File: config.mk
export PLATFORM = asap7
export DESIGN_NAME = ntt_out_streamer
export DESIGN_NICKNAME = d
export VERILOG_FILES = /design/src/rtl/ntt_out_streamer.sv
export SDC_FILE = /design/constraint.sdc
export NUM_CORES = 1
export LEC_CHECK = 0
export BUFFER_PORTS_ARGS = -buffer_cell BUFx2_ASAP7_75t_R
export CORE_MARGIN = 1.5
export CORE_UTILIZATION = 53
export CORNER = TC
export CTS_CLUSTER_DIAMETER = 20
export DETAILED_ROUTE_END_ITERATION = 16
export PLACE_DENSITY = 0.78
export SYNTH_ARGS = -nofsm -noshare
export SYNTH_HDL_FRONTEND = slang
export SYNTH_SLANG_ARGS = --single-unit
File: constraint.sdc
# times in ps, capacitances in fF
create_clock -name clk -period 250 [get_ports clk]
set_input_delay 25 -clock clk [delete_from_list [all_inputs] [get_ports clk]]
set_output_delay 25 -clock clk [all_outputs]
set_load 2 [all_outputs]
File: src/rtl/ntt_out_streamer.sv
// ntt_out_streamer
// Reads out all N = 16*2^ADDR_W coefficients of the NTT result memory, which
// is spread across 16 banks, and presents them as a valid/ready stream.
// Each coefficient index e maps to bank e[3:0] at address e[IDX_W-1:4].
// Banks have one cycle of read latency, so the mux select follows the
// read by one cycle. Returned words go into a 2-entry output buffer.
//
// Ports:
//   clk, rst_n        clock, asynchronous active-low reset
//   start, bit_rev    readout request and order (bit_rev sampled with start)
//   bank_re/bank_addr shared read enable and address to all 16 banks
//   sel_out           16:1 output mux select, valid in the bank data cycle
//   Q_out             mux output (bank read data)
//   out_data/out_valid/out_ready/out_last  output stream
//   busy, done        run status and one-cycle completion pulse
module ntt_out_streamer #(
  parameter int DATA_W = 16,
  parameter int ADDR_W = 4
) (
  input  logic              clk,
  input  logic              rst_n,
  input  logic              start,
  input  logic              bit_rev,
  output logic              bank_re,
  output logic [ADDR_W-1:0] bank_addr,
  output logic [3:0]        sel_out,
  input  logic [DATA_W-1:0] Q_out,
  output logic [DATA_W-1:0] out_data,
  output logic              out_valid,
  input  logic              out_ready,
  output logic              out_last,
  output logic              busy,
  output logic              done
);

  localparam int IDX_W = ADDR_W + 4;
  localparam int CNT_W = IDX_W + 1;
  localparam logic [CNT_W-1:0] LAST_K = CNT_W'((1 << IDX_W) - 1);

  typedef enum logic [1:0] {
    S_IDLE  = 2'd0,
    S_RUN   = 2'd1,
    S_DRAIN = 2'd2,
    S_DONE  = 2'd3
  } state_t;

  state_t              r_state;
  state_t              w_next_state;
  logic [CNT_W-1:0]    r_k;
  logic                r_bitrev;
  logic                r_inflight;
  logic                r_inflight_last;
  logic [3:0]          r_sel;
  logic [1:0]          r_cnt;
  logic [DATA_W-1:0]   r_data0;
  logic [DATA_W-1:0]   r_data1;
  logic                r_last0;
  logic                r_last1;

  logic [IDX_W-1:0]    w_e;
  logic                w_pop;
  logic                w_credit;
  logic                w_issue;
  logic                w_last_issue;

  function automatic logic [IDX_W-1:0] bit_reverse(input logic [IDX_W-1:0] v);
    logic [IDX_W-1:0] r;
    for (int i = 0; i < IDX_W; i++) begin
      r[i] = v[IDX_W-1-i];
    end
    return r;
  endfunction

  assign w_e   = r_bitrev ? bit_reverse(r_k[IDX_W-1:0]) : r_k[IDX_W-1:0];
  assign w_pop = (r_cnt != 2'd0) & out_ready;
  // Buffered + in-flight words, less the one leaving this cycle, must leave
  // room for one more so the 2-entry buffer can never overflow.
  assign w_credit     = (({1'b0, r_cnt} + {2'b00, r_inflight}) - {2'b00, w_pop}) < 3'd2;
  assign w_issue      = (r_state == S_RUN) & w_credit;
  assign w_last_issue = w_issue & (r_k == LAST_K);

  assign bank_re   = w_issue;
  assign bank_addr = w_issue ? w_e[IDX_W-1:4] : {ADDR_W{1'b0}};
  assign sel_out   = r_sel;
  assign out_data  = r_data0;
  assign out_valid = (r_cnt != 2'd0);
  // The head flag may hold a stale value once the buffer empties.
  assign out_last  = r_last0 & (r_cnt != 2'd0);
  assign busy      = (r_state != S_IDLE);
  assign done      = (r_state == S_DONE);

  // State register.
  always_ff @(posedge clk or negedge rst_n) begin
    if (!rst_n) begin
      r_state <= S_IDLE;
    end else begin
      r_state <= w_next_state;
    end
  end

  // Next-state logic; start is only honoured from IDLE.
  always_comb begin
    w_next_state = r_state;
    case (r_state)
      S_IDLE: begin
        if (start) w_next_state = S_RUN;
        else       w_next_state = S_IDLE;
      end
      S_RUN: begin
        if (w_last_issue) w_next_state = S_DRAIN;
        else              w_next_state = S_RUN;
      end
      S_DRAIN: begin
        if (w_pop & r_last0 & ~r_inflight) w_next_state = S_DONE;
        else                               w_next_state = S_DRAIN;
      end
      S_DONE: begin
        w_next_state = S_IDLE;
      end
      default: begin
        w_next_state = S_IDLE;
      end
    endcase
  end

  // Beat counter, order latch, in-flight tracking and mux select.
  always_ff @(posedge clk or negedge rst_n) begin
    if (!rst_n) begin
      r_k             <= {CNT_W{1'b0}};
      r_bitrev        <= 1'b0;
      r_inflight      <= 1'b0;
      r_inflight_last <= 1'b0;
      r_sel           <= 4'd0;
    end else begin
      if ((r_state == S_IDLE) && start) begin
        r_k      <= {CNT_W{1'b0}};
        r_bitrev <= bit_rev;
      end else if (w_issue) begin
        r_k <= r_k + {{(CNT_W-1){1'b0}}, 1'b1};
      end
      r_inflight      <= w_issue;
      r_inflight_last <= w_last_issue;
      if (w_issue) begin
        r_sel <= w_e[3:0];
      end
    end
  end

  // 2-entry output buffer: entry 0 is the head driving the stream outputs.
  always_ff @(posedge clk or negedge rst_n) begin
    if (!rst_n) begin
      r_cnt   <= 2'd0;
      r_data0 <= {DATA_W{1'b0}};
      r_data1 <= {DATA_W{1'b0}};
      r_last0 <= 1'b0;
      r_last1 <= 1'b0;
    end else begin
      case ({r_inflight, w_pop})
        2'b10: begin
          if (r_cnt == 2'd0) begin
            r_data0 <= Q_out;
            r_last0 <= r_inflight_last;
          end else begin
            r_data1 <= Q_out;
            r_last1 <= r_inflight_last;
          end
          r_cnt <= r_cnt + 2'd1;
        end
        2'b01: begin
          if (r_cnt == 2'd2) begin
            r_data0 <= r_data1;
            r_last0 <= r_last1;
          end
          r_cnt <= r_cnt - 2'd1;
        end
        2'b11: begin
          if (r_cnt == 2'd1) begin
            r_data0 <= Q_out;
            r_last0 <= r_inflight_last;
          end else begin
            r_data0 <= r_data1;
            r_last0 <= r_last1;
            r_data1 <= Q_out;
            r_last1 <= r_inflight_last;
          end
        end
        default: begin
          r_cnt <= r_cnt;
        end
      endcase
    end
  end

endmodule
==> Word-level counts from Yosys, hierarchy flattened <==
Index checks and enable logic that the tools add are counted.
{ "totals": {"register_bits": 54, "inputBits": 21, "output_inout_bits": 29} }
{ "op_classes": {"addsub": 5, "n_lt_le_gt_ge": 1, "eq_ne": 13, "muxes": 23, "n_bitwise": 7, "reduce_logical": 11} }
{ "op_table": {"columns": ["operator", "count"], "rows": [
  ["16-bit two-way mux", 5],
  ["16-bit case mux with 3 select lines", 1],
  ["16-bit case mux with 2 select lines", 1],
  ["9-bit two-way mux", 2],
  ["2-bit == test, second input constant", 5],
  ["2-bit nonzero test", 5],
  ["9-bit by 1-bit adder with 9-bit output, second input constant", 1],
  ["9-bit by 8-bit == test with 1-bit output, second input constant", 1],
  ["8-bit two-way mux", 1],
  ["2-bit inequality test, second input constant", 4],
  ["2-bit case mux with 4 select lines", 1],
  ["1-bit two-way mux", 7],
  ["1-bit AND", 6],
  ["2-bit by 1-bit == test with 1-bit output, second input constant", 3],
  ["3-bit AND reduction", 2],
  ["2-bit zero test", 2],
  ["4-bit two-way mux", 1],
  ["2-bit case mux with 2 select lines", 1],
  ["2-bit by 1-bit adder with 3-bit output", 1],
  ["3-bit by 2-bit < comparator with 1-bit output, second input constant", 1],
  ["1-bit case mux with 3 select lines", 1],
  ["3-bit nonzero test", 1],
  ["3-bit by 1-bit subtractor with 3-bit output", 1],
  ["2-bit by 1-bit adder with 2-bit output, second input constant", 1],
  ["5 further kinds", 5]
]} }

==> Depth between registers and ports, before layout <==
Gate-level depths: netlist of the first run.
{ "logic_depth": {"depth_word": 8, "mapped_depth": 7} }

==> Least setup slack after synthesis of the first run <==
Ideal clock, no wire load.
{ "synth_path": {"kind": "reg-to-reg", "startpoint": "register r_cnt[1]", "endpoint": "register r_data0[10] (netlist: out_data[10])", "setup_ps": 19.0, "arrival_ps": 243.1, "required_time_ps": 231.0, "setup_slack_ps": -12.1, "path_stages_with_launch": 6, "path_buffers": 2, "synth_period_minus_slack_ps": 262.1, "cell_sequence": "DFFASRHQNx1 > BUFx3 > OAI21x1 > BUFx3 > AO211x2 > OA31x2"} }
{ "synth_via": {"elab_chain_len": 5} }
{ "synth_rtl": {"columns": ["item", "line_no", "source"], "rows": [
  ["from (decl)", "54", "logic [1:0] r_cnt;"],
  ["from (signal assigned)", "167", "r_cnt <= r_cnt + 2'd1;"],
  ["from (signal assigned)", "174", "r_cnt <= r_cnt - 2'd1;"],
  ["from (signal assigned)", "188", "r_cnt <= r_cnt;"],
  ["2-bit nonzero test", "75", "assign w_pop = (r_cnt != 2'd0) & out_ready;"],
  ["1-bit AND", "75", null],
  ["2-bit by 1-bit == test with 1-bit output / 2-bit == test (equally long branches)", "158", "case ({r_inflight, w_pop})"],
  ["2-bit inequality test (no source line) / 3-bit nonzero test (equally long branches)", null, null],
  ["3-bit AND reduction (no source line)", null, null],
  ["to (signal assigned)", "153", "r_data0 <= {DATA_W{1'b0}};"],
  ["to (signal assigned)", "161", "r_data0 <= Q_out;"],
  ["to (signal assigned)", "171", "r_data0 <= r_data1;"],
  ["to (decl)", "55", "logic [DATA_W-1:0] r_data0;"]
]} }
Several ways; a longest one is shown, not always the timed one.
A chain may end at the register's enable or synchronous reset.

==> Final worst setup path of the first run <==
{ "layout_path": {"startpoint": "register r_inflight", "endpoint": "output bank_addr[3]"} }
{ "layout_via": {"elab_chain_len": 5} }
{ "layout_rtl": {"columns": ["item", "line_no", "source"], "rows": [
  ["from (decl)", "51", "logic r_inflight;"],
  ["from (signal assigned)", "141", "r_inflight <= w_issue;"],
  ["2-bit by 1-bit adder with 3-bit output", "78", "assign w_credit = (({1'b0, r_cnt} + {2'b00, r_inflight}) - {2'b00, w_pop}) < 3'd2;"],
  ["3-bit by 1-bit subtractor with 3-bit output", "78", null],
  ["3-bit by 2-bit < comparator with 1-bit output", "78", null],
  ["1-bit AND", "79", "assign w_issue = (r_state == S_RUN) & w_credit;"],
  ["4-bit two-way mux", "83", "assign bank_addr = w_issue ? w_e[IDX_W-1:4] : {ADDR_W{1'b0}};"],
  ["to (decl)", "25", "output logic [ADDR_W-1:0] bank_addr,"]
]} }
No other way between the ends.

==> results.txt, run 1 <==
clock tree buffer depth: 2
library cells used by synthesis: 35
Avg WL per Cell: 1.80 um
M4 Routed Length: 108 um
CP top delay family: compound AO/OA/AOI/OAI gates
Hold Violations, Final: 0
TritonRoute pass-1 iters: 3
Seq pwr share: 27.3%
vias in the first global route: 3415
clock skew: 6.15 ps
first-pass GRT wire length: 1640 um
Seq/Total Area, Yosys: 42.1%
Buffers on Ports: 49
Routed Antenna Nets: 0
Buffers & Inverters on Critical Path: 2
Clk pwr share: 8.3%
setup ws final: -57.7 ps
logic gate share of total power: 64.4%
Die H: 12.6 um
RSZ-0062 raised after global routing: true
crit path kind: reg2out
Net Sw Frac: 38.5%
DR WL M3: 506 um
total grt overflow: 0
Core Box Area: 90.3 um^2
pwr/cell area: 26400 nW/um^2
CTS Buf Count: 5
R2R setup slack: -6 ps
DIE AREA: 158 um^2
period utilization: 123%
maxcap violations: 0
Starting DRT DRC Count: 104
status: complete, but fails checks
fmax: 3250 MHz
critical-path cell list: AO21x2 > AO21x2 > NAND2x2 > INVx3 > OA211x2 > BUFx6f
routed vias: 3680
slew margin rel.: 63.9%
post-layout min period: 308 ps
CP peak stage delay: 76 ps
CP dominant cell by count: AO21x2
Critical Path Start Type: flop
Hold/Removal Path Class: in2async
Netlist Area Pre-Place: 48.6 um^2
Slew Limit Fails: 0
Worst Path Arrival: 283 ps
dpl hpwl: 689 um
Crit. End Element: output pin
Worst EP required: 225 ps
GP Congestion: 0.512
area grow syn2layout: 28.5%
ratio of cells with drive above 1 in the final layout: 48.1%
CP Max Fanout: 6
Pleak: 0.0448 uW
Synth Warn #: 1
Root Buffer: BUFx2
via/cell ratio: 6.58
Post-Syn Instances: 331
max layer used: M5
Fin Hold WS: 6.19 ps
register area: 20.5 um^2
flops & latches, synth: 54
num rows: 35
CTS tree: built
# DRC: 0
Power Internal: 1010 uW
Peak VDD IR: 10.4 mV
Fillers: 444
Initial Utilization: 53.8%
multi-input gate area in the final layout: 23.9 um^2
Slowest-stage cell, CP: DFFASRHQNx1
pin count of the biggest net entering global routing: 55
Sink Count: 54
drt total wl: 1000 um
Avg Inst Size Synth: 0.147 um^2
# nets final: 509
Switch Pwr: 635 uW
Chip Width: 12.6 um
H-Tree Depth: 2
diode count: 0
Overall Global Routing Usage: 7.71%
failing checks: setup timing
DRT M2 WL: 356 um
clock-pin slew on the worst setup and hold paths: 48 ps
Least-Margin Pin Slew: 115 ps
setup TNS: -328 ps
I/O pin count: 50
worst skew pair latency: 59 ps
Setup Viol. Count Final: 24
total power: 1650 uW
metal layers:
metal  GRT usage (%)  vias to the layer above
M1                 -                     1390
M2              17.9                     2003
M3              16.0                      249
M4              1.62                       38
M5              1.92                        0
M6                 0                        0
M7                 0                        -
cell type report:
class	count	share of cell area (%)
tie	54	3.78
sequential	54	32.8
inverter	53	3.95
multi-input combinational	201	38.3
timing repair buffer	119	16.6
clock inverter	1	0.117
clock buffer	7	1.24
tap	70	3.27
cell usage in the layout, fill, tap and decap left out, drive strengths merged, types with 2 or more instances in the layout:
cell type / synthesis / routed
OAI21: 6 / 6
NAND2: 11 / 11
NOR2: 7 / 7
OA31: 15 / 15
DFFASRHQN: 54 / 54
AND3: 25 / 25
INV: 53 / 54
AND5: 2 / 2
AO211: 15 / 15
OR3: 8 / 8
OA21: 24 / 26
AND4: 3 / 3
AO31: 2 / 2
AO21: 34 / 34
OR2: 6 / 6
BUF: 24 / 126
AOI21: 5 / 5
OA211: 9 / 9
AND2: 18 / 18
TIEHI: 1 / 54
OR4: 5 / 5
Yosys cell counts:
cell type / count / area [um^2]
AND2x2: 18 / 1.57
AND3x1: 25 / 2.19
AND4x1: 3 / 0.306
AND5x1: 2 / 0.233
AO211x2: 15 / 3.50
AO21x1: 31 / 2.71
AO21x2: 3 / 0.306
AO22x2: 1 / 0.146
AO31x2: 2 / 0.467
AOI21x1: 5 / 0.583
BUFx2: 9 / 0.656
BUFx3: 10 / 0.875
BUFx4f: 1 / 0.117
BUFx6f: 4 / 0.583
DFFASRHQNx1: 54 / 20.5
INVx1: 49 / 2.14
INVx2: 3 / 0.175
INVx4: 1 / 0.0875
NAND2x1: 9 / 0.787
NAND2x2: 2 / 0.292
NOR2x1: 7 / 0.612
NOR3x1: 1 / 0.160
OA211x2: 9 / 1.05
OA21x2: 24 / 2.45
OA31x2: 15 / 3.28
OAI21x1: 6 / 0.700
OR2x2: 5 / 0.437
OR2x4: 1 / 0.117
OR3x1: 7 / 0.612
OR3x2: 1 / 0.102
OR4x1: 3 / 0.306
OR4x2: 2 / 0.233
OR5x1: 1 / 0.117
TIEHIx1: 1 / 0.0437
XNOR2x2: 1 / 0.160
sequential cells by signal (all words and copies together) (netlist names):
signal,cells
out_data,16
r_data1,16
r_k,9
sel_out,4
r_cnt,2
r_state,2
r_bitrev,1
r_inflight,1
r_inflight_last,1
r_last0,1
r_last1,1
worst reg2reg max path: stages (launching register included):
cell and delay, ps:
DFFASRHQNx1 74, BUFx5 41, NAND2x2 22, OR2x2 24, OA21x2 25, BUFx3 24
OA31x2 32
worst paths after layout:
| kind | cells past startpoint | endpoint | from |
|---|---|---|---|
| max in group asynchronous | 4 | r_data1[3]$_DFFE_PN0P_ | rst_n |
| worst min-delay path | 4 | sel_out[2]$_DFFE_PN0P_ | rst_n |
| worst max-delay path | 6 | bank_addr[3] | r_inflight$_DFF_PN0_ |
| worst max register to register | 6 | out_data[5]$_DFFE_PN0P_ | r_cnt[1]$_DFFE_PN0P_ |
| worst min register to register | 1 | sel_out[0]$_DFFE_PN0P_ | sel_out[0]$_DFFE_PN0P_ |
| min in group clk | 4 | r_data1[7]$_DFFE_PN0P_ | Q_out[7] |
repair_timing:
| action | CTS | global route |
|---|---|---|
| hold buffers | 21 | 0 |
| setup buffers | 15 | 3 |
| cloned | 3 | 1 |
| endpoints found under the hold margin | 88 | 0 |
| resized for setup | 20 | 12 |
| pin swaps | 6 | 7 |
| setup endpoints to repair | 25 | 38 |
power by group through the flow:
stage	sequential, uW	clock, uW	combinational, uW
2_1_floorplan	464	0	756
3_3_place_gp	464	0	907
3_5_place_dp	466	0	920
4_1_cts	450	137	1040
5_1_grt	456	143	1110
6_report	450	137	1060
through the flow:
| stage | setup slack, ps | util, % | std cells | instance area (um^2) |
|---|---|---|---|---|
| CTS | -58.7 | 68.3 | 556 | 61.7 |
| global route | -65.7 | 69.1 | 559 | 62.4 |
| global placement | -15.4 | 63.3 | 509 | 57.1 |
| finish | -57.7 | 69.1 | 559 | 62.4 |
| detailed placement | -19.9 | 63.3 | 509 | 57.1 |
| floorplan | 1.40 | - | 384 | 51.1 |
logic make-up (layout without fill, tap and decap cells):
group           after synthesis  in the layout  synth area share [%]
xor+xnor                      1              1                 0.330
other cells                   1             54                0.0900
compound gates              111            113                  31.3
flops                        54             54                  42.1
buf+inv                      77            180                  9.54
simple gates                 87             87                  16.6
(Power assumes the default switching activity.)
==> inputs of run 2 (changes only) <==
--- a/config.mk
+++ b/config.mk
@@ -12,6 +12,7 @@
 export CTS_CLUSTER_DIAMETER = 20
 export DETAILED_ROUTE_END_ITERATION = 16
 export PLACE_DENSITY = 0.78
+export RECOVER_POWER = 50
 export SYNTH_ARGS = -nofsm -noshare
 export SYNTH_HDL_FRONTEND = slang
 export SYNTH_SLANG_ARGS = --single-unit
==> results.txt, run 2 (same netlist as run 1, synthesis figures left out) <==
status: complete, but fails checks
failing checks: setup timing
clock-pin slew on the worst setup and hold paths: 51 ps
Worst Path Arrival: 283 ps
pin count of the biggest net entering global routing: 55
diode count: 0
vias in the first global route: 3415
slew margin rel.: 21.5%
Routed Antenna Nets: 0
crit path kind: reg2out
Hold Violations, Final: 0
Hold/Removal Path Class: in2reg
fin cells: 559
post-layout min period: 308 ps
Die H: 12.6 um
Least-Margin Pin Slew: 251 ps
routed vias: 3681
Critical Path Start Type: flop
Peak VDD IR: 10.4 mV
final core occ: 69.0%
commonest cells after routing, fill and taps aside: 71 x BUFx2, 54 x DFFASRHQNx1, 54 x TIEHIx1
dpl hpwl: 689 um
area grow syn2layout: 28.4%
Final Cell Area: 62.4 um^2
Sink Count: 54
fmax: 3250 MHz
Crit. End Element: output pin
placed cell count: 509
RSZ-0062 raised after global routing: true
num rows: 35
clock skew: 6.15 ps
Worst EP required: 225 ps
Buffers on Ports: 49
TritonRoute pass-1 iters: 3
DIE AREA: 158 um^2
# DRC: 0
worst slack, placed: -19.9 ps
clock tree buffer depth: 2
period utilization: 123%
pwr/cell area: 26400 nW/um^2
Pleak: 0.0447 uW
setup ws final: -57.7 ps
worst skew pair latency: 59 ps
CTS tree: built
Overall Global Routing Usage: 7.71%
# nets final: 509
drt total wl: 1000 um
Initial Utilization: 53.8%
ratio of cells with drive above 1 in the final layout: 48.1%
total grt overflow: 0
GP Congestion: 0.512
Starting DRT DRC Count: 108
via/cell ratio: 6.58
Area after DPL: 57.1 um^2
Avg WL per Cell: 1.80 um
Setup Viol. Count Final: 24
I/O pin count: 50
H-Tree Depth: 2
Chip Width: 12.6 um
CP Max Fanout: 6
Slew Limit Fails: 0
most common cell after layout, fill and taps aside: BUFx2
maxcap violations: 0
CTS Buf Count: 5
first-pass GRT wire length: 1640 um
Root Buffer: BUFx2
Core Box Area: 90.3 um^2
## run 2: cell types whose count changed in the layout (fill, tap and decap cells not counted)
cell,before,now
BUFx6f,15,14
BUFx2,70,71
## run 2: worst paths after layout
| check | to | depth (start not counted) | start | slack [ps] |
|---|---|---|---|---|
| setup / recovery | bank_addr[3] | 6 | r_inflight$_DFF_PN0_ | -58 |
| hold / removal | r_data1[7]$_DFFE_PN0P_ | 4 | Q_out[7] | 11 |
| setup reg to reg | out_data[5]$_DFFE_PN0P_ | 6 | r_cnt[1]$_DFFE_PN0P_ | -6 |
| hold reg to reg | sel_out[0]$_DFFE_PN0P_ | 1 | sel_out[0]$_DFFE_PN0P_ | 55 |
| max in group asynchronous | r_data1[3]$_DFFE_PN0P_ | 4 | rst_n | 142 |
| min in group asynchronous | sel_out[2]$_DFFE_PN0P_ | 4 | rst_n | 49 |
## run 2: layer usage
metal  wire [um]  GRT usage, %  vias up
M6             0             0        0
M4           109          1.62       38
M7             0             0        -
M2           356          17.9     2002
M1             -             -     1390
M3           506          16.0      251
M5            33          1.92        0
## run 2: final cells by class
type	count	area [um^2]
Fill cell	445	28.0
Multi-Input combinational cell	201	23.9
Sequential cell	54	20.5
Timing Repair Buffer	119	10.3
Inverter	53	2.46
Tie cell	54	2.36
Tap cell	70	2.04
Clock buffer	7	0.773
Clock inverter	1	0.0729
## run 2: power breakdown
part	internal, uW	switching [uW]	total, uW
combinational	551	511	1060
clock	55.8	80.8	137
sequential	407	43.5	450
## run 2: metrics by stage
step	power, uW	hold slack, ps	TNS [ps]
floorplan	1220	3.84	0
detailed placement	1390	50.1	-282
CTS	1630	9.91	-312
finish	1650	10.9	-329
global route	1710	7.07	-486
global placement	1370	49.6	-219
## run 2: critical path, cell delays in order, from the launching register on
cell	delay [ps]
DFFASRHQNx1	76
AO21x2	33
AO21x2	30
NAND2x2	15
INVx3	11
OA211x2	38
BUFx6f	19
## run 2: repair_timing
item                                    in CTS  in global routing
pin swaps                                    6                  7
hold endpoints to repair                    88                  0
hold buffers                                21                  0
cloned                                       3                  1
endpoints found under the setup margin      25                 38
setup buffers                               15                  3
resized for setup                           20                 12
==> inputs of run 3 (changes only) <==
--- a/config.mk
+++ b/config.mk
@@ -11,6 +11,7 @@
 export CORNER = TC
 export CTS_CLUSTER_DIAMETER = 20
 export DETAILED_ROUTE_END_ITERATION = 16
+export HOLD_SLACK_MARGIN = 15.0
 export PLACE_DENSITY = 0.78
 export RECOVER_POWER = 50
 export SYNTH_ARGS = -nofsm -noshare
==> results.txt, run 3 (same netlist as run 1, synthesis figures left out) <==
dpl hpwl: 689 um
# nets final: 531
drt total wl: 1030 um
area grow syn2layout: 31.7%
Area after DPL: 57.1 um^2
R2R setup slack: -7 ps
Worst EP required: 225 ps
Overall Global Routing Usage: 7.96%
TritonRoute pass-1 iters: 4
CTS Buf Count: 5
Net Sw Frac: 38.6%
Least-Margin Pin Slew: 180 ps
slew margin rel.: 43.6%
GRT M4 Usage: 1.69%
pin count of the biggest net entering global routing: 42
CP Max Fanout: 6
M3 Use GR: 16.8%
H-Tree Depth: 2
clock tree buffer depth: 2
Hold Violations, Final: 0
placed cell count: 509
Worst Path Arrival: 282 ps
logic gate share of total power: 64.6%
r2r startpoint: r_cnt[1]$_DFFE_PN0P_
Root Buffer: BUFx2
Initial Utilization: 53.8%
ratio of cells with drive above 1 in the final layout: 50.3%
Seq pwr share: 27.1%
M2 usage: 18.2%
maxcap violations: 0
period utilization: 123%
Critical Path Start Type: flop
post-layout min period: 307 ps
fin cells: 581
RSZ-0062 raised after global routing: true
Avg WL per Cell: 1.78 um
DIE AREA: 158 um^2
CTS tree: built
Hold/Removal Path Class: in2reg
Final Cell Area: 64.0 um^2
Chip Width: 12.6 um
clock skew: 6.72 ps
GRT busiest layer: M2
Routed Antenna Nets: 0
clock-pin slew on the worst setup and hold paths: 47 ps
setup ws final: -56.8 ps
I/O pin count: 50
Sink Count: 54
failing checks: setup timing
vias in the first global route: 3535
Die H: 12.6 um
Crit. End Element: output pin
Worst setup endpoint: bank_addr[3]
total grt overflow: 0
first-pass GRT wire length: 1700 um
Switch Pwr: 640 uW
GP Congestion: 0.512
pwr/cell area: 25900 nW/um^2
worst skew pair latency: 59 ps
FF-to-FF path depth: 6
Slew Limit Fails: 0
crit path launch: r_inflight$_DFF_PN0_
Fin Hold WS: 15.9 ps
reg-to-reg endpoint: out_data[14]$_DFFE_PN0P_
Pleak: 0.0462 uW
Buffers on Ports: 49
most common cell after layout, fill and taps aside: BUFx2
Peak VDD IR: 10.5 mV
num rows: 35
Fillers: 447
Power Internal: 1020 uW
Setup Viol. Count Final: 27
diode count: 0
# DRC: 0
status: complete, but fails checks
Starting DRT DRC Count: 108
Clk pwr share: 8.2%
via/cell ratio: 6.55
commonest cells after routing, fill and taps aside: 93 x BUFx2, 54 x DFFASRHQNx1, 54 x TIEHIx1
fmax: 3260 MHz
Core Box Area: 90.3 um^2
crit path kind: reg2out
routed vias: 3806
## run 3: changes by cell type in the layout (fill, tap and decap cells not counted)
cell   before  now
BUFx2      71   93
## run 3: what timing repair did
action                     CTS  global route
hold endpoints to repair    89             2
gates cloned                 3             1
resized for setup           20            12
setup endpoints to repair   25            38
hold buffers                41             2
setup buffers               15             3
pin swaps                    6             7
## run 3: worst min path at each step
stage	from	endpoint	cells past startpoint
finish	Q_out[15]	r_data1[15]$_DFFE_PN0P_	4
global route	Q_out[15]	out_data[15]$_DFFE_PN0P_	4
CTS	Q_out[1]	out_data[1]$_DFFE_PN0P_	4
detailed placement	bit_rev	r_bitrev$_DFFE_PN0P_	2
global placement	bit_rev	r_bitrev$_DFFE_PN0P_	2
floorplan	rst_n	out_data[0]$_DFFE_PN0P_	0
## run 3: routing by layer
metal	routed length [um]	up-vias	part of all wire [%]
M5	31	0	3.0
M1	-	1434	-
M4	112	38	11
M6	0	0	0
M3	529	268	51
M7	0	-	0
M2	360	2066	35
## run 3: final cells by class
type                    instances  area, um^2  share of cell area, %
clock buffers                   7       0.773                   1.21
repair buffers                141        11.9                   18.6
well taps                      70        2.04                   3.19
multi-input cells             201        23.9                   37.3
inverters                      53        2.46                   3.85
clock inverters                 1      0.0729                  0.114
flip-flops and latches         54        20.5                   32.0
tie cells                      54        2.36                   3.69
## run 3: worst max-delay path: stages (launching register included)
cell and delay (ps):
DFFASRHQNx1 75, OA21x2 32, AO21x2 31, NAND2x2 15
INVx3 11, OA211x2 38, BUFx6f 19
## run 3: power by group through the flow
stage               sequential [uW]  combinational (uW)  clock [uW]
finish                          450                1070         136
global route                    456                1120         143
CTS                             450                1050         137
detailed placement              466                 920           0
global placement                464                 907           0
floorplan                       464                 756           0
## run 3: through the flow
step	utilization, %	setup WS [ps]	power, uW	TNS (ps)
detailed placement	63.3	-19.9	1390	-282
CTS	69.9	-58.7	1630	-312
global placement	63.3	-15.4	1370	-219
global route	70.8	-66.0	1720	-516
floorplan	-	1.40	1220	0
finish	70.8	-56.8	1660	-333
